`src/rtl/sram_access_ctrl_if.sv`:
```
// sram_access_ctrl_if: MCU strobe/data and external SRAM signals grouped for the access controller.
interface sram_access_ctrl_if #(
    parameter int AWIDTH = 21
);
    logic [AWIDTH-1:0] addr_in;
    logic              rd_n;
    logic              wr_n;
    logic              autoinc_en;
    logic [7:0]        mcu_din;
    logic [7:0]        mcu_dout;
    logic              busy;
    logic              overrun;
    logic [AWIDTH-1:0] sram_addr;
    logic [7:0]        sram_dout;
    logic [7:0]        sram_din;
    logic              sram_doe;
    logic              sram_ce_n;
    logic              sram_oe_n;
    logic              sram_we_n;
    logic              counter_n;

    modport master (
        output addr_in, rd_n, wr_n, autoinc_en, mcu_din, sram_din,
        input  mcu_dout, busy, overrun, sram_addr, sram_dout, sram_doe,
               sram_ce_n, sram_oe_n, sram_we_n, counter_n
    );

    modport slave (
        input  addr_in, rd_n, wr_n, autoinc_en, mcu_din, sram_din,
        output mcu_dout, busy, overrun, sram_addr, sram_dout, sram_doe,
               sram_ce_n, sram_oe_n, sram_we_n, counter_n
    );
endinterface

```
`src/rtl/sram_access_ctrl.sv`:
```
// sram_access_ctrl: turns synchronised MCU strobes into timed SRAM cycles,
// optionally pulsing counter_n afterwards so the address shift register auto-increments.
module sram_access_ctrl #(
    parameter int AWIDTH      = 21,
    parameter int WAIT_CYCLES = 2
) (
    input logic               clk,
    input logic               rst_n,
    sram_access_ctrl_if.slave bus
);
    typedef enum logic [2:0] {IDLE, SETUP, STROBE, HOLD, INC} state_t;

    state_t            state_q;
    logic [2:0]        rd_sync_q, wr_sync_q;
    logic              rd_edge_q, wr_edge_q, is_wr_q;
    logic [3:0]        cnt_q;
    logic [AWIDTH-1:0] sram_addr_q;
    logic [7:0]        sram_dout_q, mcu_dout_q;
    logic              ce_n_q, oe_n_q, we_n_q, doe_q, counter_n_q, busy_q, overrun_q;
    logic              req;

    assign req = rd_edge_q | wr_edge_q;

    // Two synchroniser stages plus one delay stage; the edge flag is registered so a
    // strobe falling before E0 is seen by the FSM at E3.
    always_ff @(posedge clk or negedge rst_n) begin
        if (!rst_n) begin
            rd_sync_q <= 3'b111;
            wr_sync_q <= 3'b111;
            rd_edge_q <= 1'b0;
            wr_edge_q <= 1'b0;
        end else begin
            rd_sync_q <= {rd_sync_q[1:0], bus.rd_n};
            wr_sync_q <= {wr_sync_q[1:0], bus.wr_n};
            rd_edge_q <= rd_sync_q[2] & ~rd_sync_q[1];
            wr_edge_q <= wr_sync_q[2] & ~wr_sync_q[1];
        end
    end

    always_ff @(posedge clk or negedge rst_n) begin
        if (!rst_n) begin
            state_q     <= IDLE;
            cnt_q       <= 4'd0;
            is_wr_q     <= 1'b0;
            sram_addr_q <= '0;
            sram_dout_q <= 8'h00;
            mcu_dout_q  <= 8'h00;
            ce_n_q      <= 1'b1;
            oe_n_q      <= 1'b1;
            we_n_q      <= 1'b1;
            doe_q       <= 1'b0;
            counter_n_q <= 1'b1;
            busy_q      <= 1'b0;
            overrun_q   <= 1'b0;
        end else begin
            // Dropped edges: any edge outside IDLE, or a read colliding with a write.
            overrun_q <= overrun_q | (req & (state_q != IDLE)) | (rd_edge_q & wr_edge_q);
            case (state_q)
                IDLE: if (req) begin
                    state_q     <= SETUP;
                    is_wr_q     <= wr_edge_q;
                    sram_addr_q <= bus.addr_in;
                    if (wr_edge_q) sram_dout_q <= bus.mcu_din;
                    ce_n_q      <= 1'b0;
                    doe_q       <= wr_edge_q;
                    busy_q      <= 1'b1;
                end
                SETUP: begin
                    state_q <= STROBE;
                    cnt_q   <= 4'(WAIT_CYCLES - 1);
                    oe_n_q  <= is_wr_q;
                    we_n_q  <= ~is_wr_q;
                end
                STROBE: if (cnt_q == 4'd0) begin
                    state_q <= HOLD;
                    oe_n_q  <= 1'b1;
                    we_n_q  <= 1'b1;
                    if (!is_wr_q) mcu_dout_q <= bus.sram_din;
                end else begin
                    cnt_q <= cnt_q - 4'd1;
                end
                HOLD: begin
                    state_q     <= INC;
                    ce_n_q      <= 1'b1;
                    doe_q       <= 1'b0;
                    counter_n_q <= ~bus.autoinc_en;
                end
                INC: begin
                    state_q     <= IDLE;
                    counter_n_q <= 1'b1;
                    busy_q      <= 1'b0;
                end
                default: state_q <= IDLE;
            endcase
        end
    end

    assign bus.sram_addr = sram_addr_q;
    assign bus.sram_dout = sram_dout_q;
    assign bus.mcu_dout  = mcu_dout_q;
    assign bus.sram_ce_n = ce_n_q;
    assign bus.sram_oe_n = oe_n_q;
    assign bus.sram_we_n = we_n_q;
    assign bus.sram_doe  = doe_q;
    assign bus.counter_n = counter_n_q;
    assign bus.busy      = busy_q;
    assign bus.overrun   = overrun_q;
endmodule

```
`src/flat_wrapper.sv`:
```
// flat-port wrapper written by rule: the top's interface ports become plain ports
module sram_access_ctrl_flat 
#(
    parameter int AWIDTH      = 21,
    parameter int WAIT_CYCLES = 2
)
  (clk, rst_n, bus_addr_in, bus_rd_n, bus_wr_n, bus_autoinc_en, bus_mcu_din, bus_sram_din, bus_mcu_dout, bus_busy, bus_overrun, bus_sram_addr, bus_sram_dout, bus_sram_doe, bus_sram_ce_n, bus_sram_oe_n, bus_sram_we_n, bus_counter_n);
  sram_access_ctrl_if #(.AWIDTH(AWIDTH)) bus_i ();
  input logic clk;
  input logic rst_n;
  input wire logic [$bits(bus_i.addr_in)-1:0] bus_addr_in;
  input wire logic [$bits(bus_i.rd_n)-1:0] bus_rd_n;
  input wire logic [$bits(bus_i.wr_n)-1:0] bus_wr_n;
  input wire logic [$bits(bus_i.autoinc_en)-1:0] bus_autoinc_en;
  input wire logic [$bits(bus_i.mcu_din)-1:0] bus_mcu_din;
  input wire logic [$bits(bus_i.sram_din)-1:0] bus_sram_din;
  output wire logic [$bits(bus_i.mcu_dout)-1:0] bus_mcu_dout;
  output wire logic [$bits(bus_i.busy)-1:0] bus_busy;
  output wire logic [$bits(bus_i.overrun)-1:0] bus_overrun;
  output wire logic [$bits(bus_i.sram_addr)-1:0] bus_sram_addr;
  output wire logic [$bits(bus_i.sram_dout)-1:0] bus_sram_dout;
  output wire logic [$bits(bus_i.sram_doe)-1:0] bus_sram_doe;
  output wire logic [$bits(bus_i.sram_ce_n)-1:0] bus_sram_ce_n;
  output wire logic [$bits(bus_i.sram_oe_n)-1:0] bus_sram_oe_n;
  output wire logic [$bits(bus_i.sram_we_n)-1:0] bus_sram_we_n;
  output wire logic [$bits(bus_i.counter_n)-1:0] bus_counter_n;
  assign bus_i.addr_in = bus_addr_in;
  assign bus_i.rd_n = bus_rd_n;
  assign bus_i.wr_n = bus_wr_n;
  assign bus_i.autoinc_en = bus_autoinc_en;
  assign bus_i.mcu_din = bus_mcu_din;
  assign bus_i.sram_din = bus_sram_din;
  assign bus_mcu_dout = bus_i.mcu_dout;
  assign bus_busy = bus_i.busy;
  assign bus_overrun = bus_i.overrun;
  assign bus_sram_addr = bus_i.sram_addr;
  assign bus_sram_dout = bus_i.sram_dout;
  assign bus_sram_doe = bus_i.sram_doe;
  assign bus_sram_ce_n = bus_i.sram_ce_n;
  assign bus_sram_oe_n = bus_i.sram_oe_n;
  assign bus_sram_we_n = bus_i.sram_we_n;
  assign bus_counter_n = bus_i.counter_n;
  sram_access_ctrl #(.AWIDTH(AWIDTH), .WAIT_CYCLES(WAIT_CYCLES)) u_core (.clk(clk), .rst_n(rst_n), .bus(bus_i));
endmodule
```
`config.mk`:
```
export PLATFORM = asap7
export DESIGN_NAME = sram_access_ctrl_flat
export DESIGN_NICKNAME = d
export VERILOG_FILES = /design/src/rtl/sram_access_ctrl_if.sv /design/src/rtl/sram_access_ctrl.sv /design/src/flat_wrapper.sv
export SDC_FILE = /design/constraint.sdc
export NUM_CORES = 1
export LEC_CHECK = 0
export ABC_AREA = 1
export BUFFER_PORTS_ARGS = -buffer_cell BUFx3_ASAP7_75t_R
export CAP_MARGIN = 20
export CORE_MARGIN = 1
export CORE_UTILIZATION = 39
export CORNER = BC
export CTS_BUF_LIST = BUFx4_ASAP7_75t_R BUFx8_ASAP7_75t_R BUFx16f_ASAP7_75t_R
export CTS_CLUSTER_DIAMETER = 10
export DETAILED_ROUTE_END_ITERATION = 16
export GPL_ROUTABILITY_DRIVEN = 0
export GPL_TIMING_DRIVEN = 1
export MAX_ROUTING_LAYER = M5
export PLACE_DENSITY_LB_ADDON = 0.2
export SYNTH_ARGS = -nofsm -noshare
export SYNTH_HDL_FRONTEND = slang
export SYNTH_SLANG_ARGS = --single-unit
export TNS_END_PERCENT = 100
```
`constraint.sdc`:
```
# times in ps, capacitances in fF
create_clock -name clk -period 190 [get_ports clk]
set_clock_uncertainty 20 [all_clocks]
set_input_delay 19 -clock clk [delete_from_list [all_inputs] [get_ports clk]]
set_output_delay 19 -clock clk [all_outputs]
set_load 5 [all_outputs]
```
==> results of run 1 <==
per-stage QoR:
| step | instances | hold slack, ps | util, % | total power [mW] |
|---|---|---|---|---|
| 6_report | 660 | 1.679 | 65.18 | 2.866 |
| 5_1_grt | 660 | -0.09204 | 65.18 | 2.971 |
| 4_1_cts | 607 | -34.40 | 61.17 | 2.831 |
| 3_5_place_dp | 489 | -0.7517 | 52.12 | 2.350 |
| 3_3_place_gp | 489 | -0.7924 | 52.12 | 2.340 |
| 2_1_floorplan | 323 | -26.79 | - | 1.957 |
report_power, final:
part	internal (mW)	switching [mW]	leakage, nW
sequential	0.755	0.130	7.17
combinational	0.753	0.871	25.2
clock	0.181	0.176	1.24
total	1.69	1.18	33.6
timing repair:
action                     4_1_cts  5_1_grt
hold buffers                   102       46
setup endpoints to repair        0       11
setup buffers                    0        7
gates resized for setup          0        0
hold endpoints to repair        80       31
final timing paths:
kind                                           from                  endpoint  slack, ps  cells past startpoint
worst max register to register    u_core.state_q[1]  u_core.bus.sram_addr[19]          2                      6
min in group asynchronous                     rst_n   u_core.bus.sram_dout[5]         12                      6
worst min register to register  u_core.wr_sync_q[0]       u_core.wr_sync_q[1]         11                      1
worst min-delay path                bus_addr_in[11]  u_core.bus.sram_addr[11]          2                      5
max in group asynchronous                     rst_n      u_core.bus.sram_we_n         66                      6
worst max-delay path              u_core.state_q[1]  u_core.bus.sram_addr[19]          2                      6
layer usage:
| metal | share of wire, % | global-route usage, % |
|---|---|---|
| M6 | 0 | - |
| M4 | 6.9 | 2.432 |
| M2 | 35 | 14.25 |
| M5 | 5.4 | 4.080 |
| M3 | 53 | 15.11 |
| M7 | 0 | - |
worst min-delay path, cell delays in order:
cell and delay, ps:
BUFx2 10, BUFx3 11, BUFx2 12, OA21x2 15
BUFx2 12
layout make-up:
| class | count | area, um2 |
|---|---|---|
| tie cells | 60 | 2.624 |
| inverters | 67 | 2.945 |
| clock buffers | 12 | 1.371 |
| repair buffers | 255 | 20.27 |
| fillers | 510 | 34.93 |
| flip-flops and latches | 60 | 22.74 |
| well taps | 74 | 2.158 |
| clock inverters | 4 | 0.2770 |
| multi-input cells | 128 | 13.02 |
Yosys cell counts (2+ instances only):
library cell,count
NOR2x1,11
DFFASRHQNx1,60
OA21x2,30
BUFx6f,5
BUFx3,3
NAND3x1,2
NAND2x1,42
AO21x1,4
OAI21x1,23
AND2x2,2
AOI21x1,4
INVx1,66
AND4x1,2
NAND2x2,5
flip-flops by register name (all words and copies together), names as in the netlist, 3 cells and up:
| register | cells |
|---|---|
| u_core.bus.sram_addr | 21 |
| u_core.bus.sram_dout | 8 |
| u_core.bus.mcu_dout | 8 |
| u_core.state_q | 3 |
| u_core.cnt_q | 4 |
| u_core.wr_sync_q | 3 |
| u_core.rd_sync_q | 3 |
logic make-up after synthesis:
kind of cell    share of synthesized area [%]
compound gates                          16.51
buf+inv                                 9.905
other cells                            0.1101
xor+xnor                               0.4035
simple gates                            15.85
flops                                   57.23
==> summary.md, run 1 <==
| Metric | Value |
|---|---|
| Max clock buf depth | 2 |
| Critical path capture point type | flip-flop |
| Pin count of the biggest net entering global routing | 28 |
| Critical path class | flip-flop to flip-flop |
| Layout Nets | 623 |
| First-pass GRT wire length | 1.381 mm |
| Die ar. | 146.3 um2 |
| Hold WC Path Type | input pin to flip-flop |
| Yosys warnings | 1 |
| Setup Total Neg Slack | 0 ps |
| Worst Path Required | 202 ps |
| Final hold violation count | 0 |
| Die width | 12.10 um |
| Clock Pin Slew Worst Setup and Hold Paths | 15 ps |
| Yosys reg bits | 60 |
| Pre-antenna DRT Iters | 3 |
| Via-to-Cell Ratio | 5.158 |
| Power Density | 43,820 nW/um2 |
| Gr usage total | 9.514% |
| WP buf/inv | 2 |
| Area share of the largest cell type after synthesis | 57.23% |
| Number of max-cap violations | 0 |
| Worst Tran Pin Value | 105.3 ps |
| Register area share after synthesis | 57.23% |
| Rows | 37 |
| Wire length per cell | 1.318 um |
| Crit-path slowest cell | DFFASRHQNx1 |
| Inserted Clock Buffers | 9 |
| Post-DRT Antenna Nets | 0 |
| Post-synthesis to final-layout area growth | 64.56% |
| Final Instance Area | 65.41 um2 |
| Ant diodes | 0 |
| DRC viols | 0 |
| Minimum clock period | 187.7 ps |
| CTS tree | built |
| Status | finished clean |
| Area leader, netlist | DFFASRHQNx1 |
| H-Tree Depth | 3 |
| Root buffer cell | BUFx4 |
| Post-synth cell types | 19 |
| Ys async rst share | 100.0% |
| Routed M4 length | 60 um |
| Rel. slew slack | 67.08% |
| Arrival @ worst endpoint | 199 ps |
| Critical path's top delay family | flip-flops |
| RSZ-0062 raised after global routing | yes |
| Grt total ovfl | 0 |
| Critical path's largest stage delay | 50 ps |
| F_max | 5.329 GHz |
| Clk sink count | 60 |
| Avg Cell Area, Syn | 0.1505 um2 |
| Type of origin of the critical path | flip-flop |
| Die Span Y | 12.10 um |
| Synth Cell Area | 39.75 um2 |
| Most used flip-flop cell after synthesis | DFFASRHQNx1 |
| Syn Inst Count | 264 |
| # IOs | 86 |
| Post-DP HPWL | 547.6 um |
| Routed wire length | 870 um |
| Top cells by area, synth | DFFASRHQNx1 57%, NAND2x1 9.2%, OA21x2 7.7%, INVx1 7.3%, OAI21x1 6.7% |
| Core area | 100.3 um2 |
| Layout cell share with drive strength beyond 1 | 53.07% |
| Vias in the first global route | 3,250 |
| M3 WL post-DR | 457 um |
| Initial cell density of the core | 39.61% |
| Critical-path cell list | NAND2x2 -> NOR2x2 -> NAND2x2 -> BUFx6f -> OA21x2 -> BUFx2 |
| Fin crit share | 98.76% |
| Routed via count | 3,404 |
| Commonest non-fill, non-tap cell in the layout | BUFx2 |
| IO buf count | 85 |
| Final setup fails | 0 |
| Leak | 33.64 nW |
| Worst-path maximum fanout | 17 |
| Highest-count cells in the layout ignoring fill and taps | 148 x BUFx2, 105 x BUFx3, 66 x INVx1, 60 x DFFASRHQNx1, 60 x TIEHIx1 |
| Placed instance area | 52.30 um2 |
| DP Worst Slack | 12.45 ps |
| Fin. max-slew vios | 0 |
| Worst skew pair latency | 45 ps |
| Setup ws final | 2.347 ps |
| DRT M2 WL | 304 um |
| Cell mode on critical path | NAND2x2 |
| 1st-iter DRT viols | 62 |
| Peak supply drop | 11.12 mV |
No activity file was read; power rests on OpenSTA's default activity.
==> inputs of run 2 (changes only) <==
CORE_ASPECT_RATIO = 1.4   (was default)
==> summary.md, run 2 (synthesis results as in run 1) <==
| Metric | Value |
|---|---|
| H-Tree Depth | 3 (unchanged) |
| Commonest non-fill, non-tap cell in the layout | BUFx2 |
| Max clock buf depth | 2 (unchanged) |
| Layout cell share with drive strength beyond 1 | 52.67% (-0.40 points) |
| Critical path capture point type | flip-flop |
| Crit-path slowest cell | DFFASRHQNx1 |
| Die ar. | 146.8 um2 (+0.37%) |
| Routed M4 length | 71 um (+18%) |
| Worst-path maximum fanout | 8 (-9) |
| Power Density | 42,960 nW/um2 (-2.0%) |
| Worst Path Required | 202 ps (about the same) |
| Final hold violation count | 0 (unchanged) |
| Wire length per cell | 1.309 um (-0.71%) |
| Fin. max-slew vios | 0 (unchanged) |
| Worst Tran Pin Value | 151.7 ps (+46.34 ps) |
| Post-DP HPWL | 541.4 um (-1.1%) |
| Gr usage total | 9.389% (-0.12 points) |
| Clk sink count | 60 (unchanged) |
| Layout Nets | 619 (-0.64%) |
| Placed instance area | 52.44 um2 (+0.28%) |
| Fin crit share | 96.34% (-2.4 points) |
| Clock Pin Slew Worst Setup and Hold Paths | 15 ps (about the same) |
| Rows | 43 (+16%) |
| Core area | 98.43 um2 (-1.9%) |
| RSZ-0062 raised after global routing | no |
| F_max | 5.463 GHz (+2.5%) |
| IO buf count | 85 (unchanged) |
| Hold WC Path Type | input pin to flip-flop |
| Die width | 10.53 um (-13%) |
| Status | finished clean |
| Type of origin of the critical path | flip-flop |
| Setup Total Neg Slack | 0 ps (unchanged) |
| Die Span Y | 13.94 um (+15%) |
| M3 WL post-DR | 469 um (+2.6%) |
| Final setup fails | 0 (unchanged) |
| Highest-count cells in the layout ignoring fill and taps | 144 x BUFx2, 103 x BUFx3, 66 x INVx1, 60 x DFFASRHQNx1, 60 x TIEHIx1 |
| # fillers | 463 (-9.2%) |
| Rel. slew slack | 52.60% (-14 points) |
| Leak | 33.33 nW (-0.93%) |
| Routed via count | 3,361 (-1.3%) |
| DRT M2 WL | 280 um (-7.9%) |
| Worst skew pair latency | 45 ps (about the same) |
| Power consumption | 2.815 mW (-1.8%) |
| First-pass GRT wire length | 1.357 mm (-1.7%) |
| Final Util | 66.57% (+1.4 points) |
| # IOs | 86 (unchanged) |
| Pin count of the biggest net entering global routing | 42 (+50%) |
| Critical path class | flip-flop to flip-flop |
| CTS tree | built |
| Number of max-cap violations | 0 (unchanged) |
| Grt total ovfl | 0 (unchanged) |
| Final Instance Area | 65.52 um2 (+0.18%) |
| 1st-iter DRT viols | 64 (+3.2%) |
| Ant diodes | 0 (unchanged) |
| Initial cell density of the core | 40.38% (+0.77 points) |
| Vias in the first global route | 3,210 (-1.2%) |
| DRC viols | 0 (unchanged) |
| Pre-antenna DRT Iters | 4 (+1) |
| Inserted Clock Buffers | 9 (unchanged) |
| Critical-path cell list | BUFx3 -> INVx1 -> NAND3x1 -> NOR2x1 -> NAND2x2 -> OAI21x1 -> BUFx2 |
| Max reg flops | 21 (unchanged) |
| Critical path's largest stage delay | 49 ps (about the same) |
| Post-DRT Antenna Nets | 0 (unchanged) |
| Peak supply drop | 14.40 mV (+30%) |
| Arrival @ worst endpoint | 195 ps (-4 ps) |
| Via-to-Cell Ratio | 5.039 (-2.3%) |
| Root buffer cell | BUFx4 |
| Post-synthesis to final-layout area growth | 64.86% |
| Routed wire length | 873 um (+0.34%) |
| Minimum clock period | 183.1 ps (-4.600 ps) |
## run 2: cell count changes in the layout (fill, tap and decap cells not counted), sizes merged
cell	before	now
BUF	267	264
INV	71	69
## run 2: final timing paths
check	from	end	slack (ps)	depth (start not counted)
setup / recovery	u_core.state_q[1]	u_core.bus.mcu_dout[1]	7	7
hold / removal	bus_addr_in[18]	u_core.bus.sram_addr[18]	2	5
setup reg to reg	u_core.state_q[1]	u_core.bus.mcu_dout[1]	7	7
hold reg to reg	u_core.wr_sync_q[0]	u_core.wr_sync_q[1]	13	1
max in group asynchronous	rst_n	u_core.bus.sram_we_n	57	5
min in group asynchronous	rst_n	u_core.bus.mcu_dout[2]	9	6
## run 2: per-stage QoR
step                      setup WS [ps]  hold WS, ps  std cells
after floorplan                   6.832       -26.79        323
after global placement            10.84      -0.8160        498
after detailed placement          8.867      -0.6161        498
after CTS                         2.209       -11.47        616
after global routing              1.106       0.2200        667
final                             6.947        2.137        667
## run 2: area by class of cell
class,count,area (um2),share of cell area [%]
inverter,67,2.945,4.495
clock inverter,2,0.1166,0.1780
tap,86,2.508,3.827
sequential,60,22.74,34.71
tie,60,2.624,4.005
timing repair buffer,251,20.09,30.66
clock buffer,13,1.473,2.247
multi-input combinational,128,13.02,19.87
## run 2: per-layer routing
layer	up-vias	track usage [%]	part of all wire [%]
M1	1352	-	-
M2	1774	13.48	32
M3	176	15.17	54
M4	59	3.024	8.1
M5	0	3.506	6.0
M6	0	-	0
M7	-	-	0
## run 2: critical path: cells and delay by family, from the launching register on
kind	cells	cell delay [ps]
AOI/OAI and AO/OA	1	12
buffers and inverters	3	44
DFF	1	49
and+or+nand+nor	3	44
## run 2: power by group
group / internal (mW) / switching (mW)
registers: 0.755 / 0.131
clock network: 0.187 / 0.163
logic: 0.717 / 0.861
## run 2: timing repair
item | in CTS | in global routing
setup buffers | 0 | 10
resized for setup | 0 | 0
hold buffers | 103 | 41
endpoints found under the hold margin | 81 | 35
setup endpoints to repair | 0 | 2
==> inputs of run 3 (changes only) <==
GPL_ROUTABILITY_DRIVEN = default   (was 0)
PLACE_DENSITY_LB_ADDON = 0.08   (was 0.2)
clock period = 170 ps   (was 190 ps; I/O delays follow)
==> summary.md, run 3 (synthesis results as in run 1) <==
| Metric | Value |
|---|---|
| F_max | 5.682 GHz (+4.0%) |
| Clk sink count | 60 (unchanged) |
| CTS tree | built |
| GP Congestion | 0.5479 |
| Die ar. | 146.8 um2 (unchanged) |
| Crit path from | u_core.state_q[0] |
| Gr usage total | 9.712% (+0.32 points) |
| Worst Setup EP | u_core.bus.mcu_dout[5] |
| Sw Share | 41.58% (+0.55 points) |
| Critical path class | flip-flop to flip-flop |
| DRC viols | 0 (unchanged) |
| Wire length per cell | 1.328 um (+1.4%) |
| Post-DP HPWL | 581.5 um (+7.4%) |
| Root buffer cell | BUFx4 |
| Pre-antenna DRT Iters | 4 (unchanged) |
| Routed wire length | 932 um (+6.8%) |
| Clk pwr share | 11.9% (-0.6 points) |
| FF-to-FF setup slack | -6 ps (-13 ps) |
| Vias in the first global route | 3,255 (+1.4%) |
| Ant diodes | 0 (unchanged) |
| Hold path depth | 6 (+1) |
| DRT M2 WL | 303 um (+8.2%) |
| Layout cell share with drive strength beyond 1 | 56.17% (+3.5 points) |
| Post-DRT Antenna Nets | 0 (unchanged) |
| Worst Path Required | 181 ps (-21 ps) |
| Commonest non-fill, non-tap cell in the layout | BUFx2 |
| Layout Nets | 654 (+5.7%) |
| P_sw | 1.344 mW (+16%) |
| Via-to-Cell Ratio | 5.004 (-0.69%) |
| Post-synthesis to final-layout area growth | 73.66% |
| Power Density | 46,840 nW/um2 (+9.0%) |
| # IOs | 86 (unchanged) |
| Crit Reg-Reg Endpoint | u_core.bus.mcu_dout[5] |
| IO buf count | 85 (unchanged) |
| Fin. max-slew vios | 0 (unchanged) |
| Leak | 36.46 nW (+9.4%) |
| Sequential Power Share | 30.7% (-0.8 points) |
| Worst-path maximum fanout | 5 (-3) |
| Critical path capture point type | flip-flop |
| Worst Tran Pin Value | 73.48 ps (-78.20 ps) |
| Critical path's largest stage delay | 50 ps (about the same) |
| Rel. slew slack | 77.04% (+24 points) |
| Logic pwr share | 57.4% (+1.3 points) |
| Max clock buf depth | 2 (unchanged) |
| Routed via count | 3,513 (+4.5%) |
| Pin count of the biggest net entering global routing | 21 (-50%) |
| Die Span Y | 13.94 um (unchanged) |
| Arrival @ worst endpoint | 187 ps (-8 ps) |
| Final setup fails | 39 (+39) |
| Final hold violation count | 0 (unchanged) |
| Critical path's top delay family | flip-flops |
| Clock Pin Slew Worst Setup and Hold Paths | 15 ps (about the same) |
| # fillers | 530 (+14%) |
| RR Startpoint | u_core.state_q[0] |
| Cell mode on critical path | OAI21x1 |
| Fin crit share | 103.5% (+7.2 points) |
| 1st-iter DRT viols | 80 (+25%) |
| Internal | 1.889 mW (+14%) |
| M3 WL post-DR | 499 um (+6.4%) |
| Critical-path cell list | BUFx3 -> NAND2x1 -> NOR2x1 -> NAND2x2 -> OAI21x1 -> OAI21x1 |
| Type of origin of the critical path | flip-flop |
| H-Tree Depth | 3 (unchanged) |
| Grt total ovfl | 0 (unchanged) |
| DP Worst Slack | -3.896 ps (-12.76 ps) |
| Fin cells | 702 (+5.2%) |
| Core area | 98.43 um2 (unchanged) |
| Dpl cells | 511 (+2.6%) |
| Crit-path slowest cell | DFFASRHQNx1 |
| Highest-count cells in the layout ignoring fill and taps | 165 x BUFx2, 108 x BUFx3, 65 x INVx1, 60 x DFFASRHQNx1, 60 x TIEHIx1 |
| RSZ-0062 raised after global routing | yes |
| Initial cell density of the core | 40.38% (unchanged) |
| Hold WC Path Type | input pin to flip-flop |
| Setup ws final | -6.010 ps (-12.96 ps) |
| Status | finished, violations left |
| Rows | 43 (unchanged) |
| WP buf/inv | 1 (-2) |
| Inserted Clock Buffers | 9 (unchanged) |
| Die width | 10.53 um (unchanged) |
| Minimum clock period | 176.0 ps (-7.043 ps) |
| Number of max-cap violations | 0 (unchanged) |
| Routed M4 length | 79 um (+11%) |
| Peak supply drop | 14.99 mV (+4.1%) |
| Max reg flops | 21 (unchanged) |
| Worst skew pair latency | 46 ps (about the same) |
| First-pass GRT wire length | 1.398 mm (+3.0%) |
| Worst reg-to-reg path cell count | 6 (-1) |
| Hold Slack | 2.393 ps (+0.2557 ps) |
| Worst path depth | 6 (-1) |
| Power consumption | 3.233 mW (+15%) |
| Failing checks | setup timing |
-- run 3: worst min-delay path by stage --
stage	from	slack, ps	to
global placement	bus_rd_n	-3	u_core.rd_sync_q[0]
floorplan	rst_n	-29	u_core.bus.counter_n
CTS	bus_addr_in[3]	-14	u_core.bus.sram_addr[3]
global route	bus_autoinc_en	0.8	u_core.bus.counter_n
finish	bus_autoinc_en	2	u_core.bus.counter_n
detailed placement	bus_rd_n	-3	u_core.rd_sync_q[0]
-- run 3: metal layers --
| layer | global-route usage, % | vias up | share of wire [%] |
|---|---|---|---|
| M3 | 15.54 | 192 | 54 |
| M7 | - | - | 0 |
| M1 | - | 1424 | - |
| M2 | 14.13 | 1837 | 33 |
| M5 | 3.449 | 0 | 5.4 |
| M6 | - | 0 | 0 |
| M4 | 3.302 | 60 | 8.5 |
-- run 3: final cells by class --
class | count | area, um2 | area share, %
repair buffers | 284 | 23.05 | 33.40
inverters | 67 | 2.989 | 4.330
clock buffers | 11 | 1.268 | 1.838
flip-flops and latches | 60 | 22.74 | 32.95
well taps | 86 | 2.508 | 3.633
tie cells | 60 | 2.624 | 3.802
multi-input cells | 130 | 13.54 | 19.62
clock inverters | 4 | 0.2916 | 0.4225
-- run 3: what timing repair did --
action | in CTS | in global routing
resized for setup | 5 | 18
hold buffers | 108 | 57
setup buffers | 4 | 0
hold endpoints to repair | 100 | 33
setup endpoints to repair | 38 | 38
cloned | 1 | 6
pin swaps | 3 | 6
-- run 3: metrics by stage --
stage,instance area (um2),TNS (ps),utilization (%)
final,69.02,-117.5,70.12
after global routing,69.02,-295.6,70.12
after CTS,63.90,-118.6,64.92
after detailed placement,53.81,-65.09,54.67
after global placement,53.81,-27.91,54.67
after floorplan,42.44,-345.3,-
-- run 3: power by group through the flow --
stage	combinational (mW)	clock (mW)	sequential [mW]
after floorplan	1.20	0	0.992
after global placement	1.66	0	1.00
after detailed placement	1.67	0	1.00
after CTS	1.78	0.390	0.990
after global routing	1.93	0.406	1.01
final	1.86	0.384	0.992
-- run 3: worst min-delay path, cell delays in order --
cell     delay [ps]
BUFx2            10
BUFx2            11
BUFx3            11
BUFx2            12
OA21x2           14
NAND2x1           5
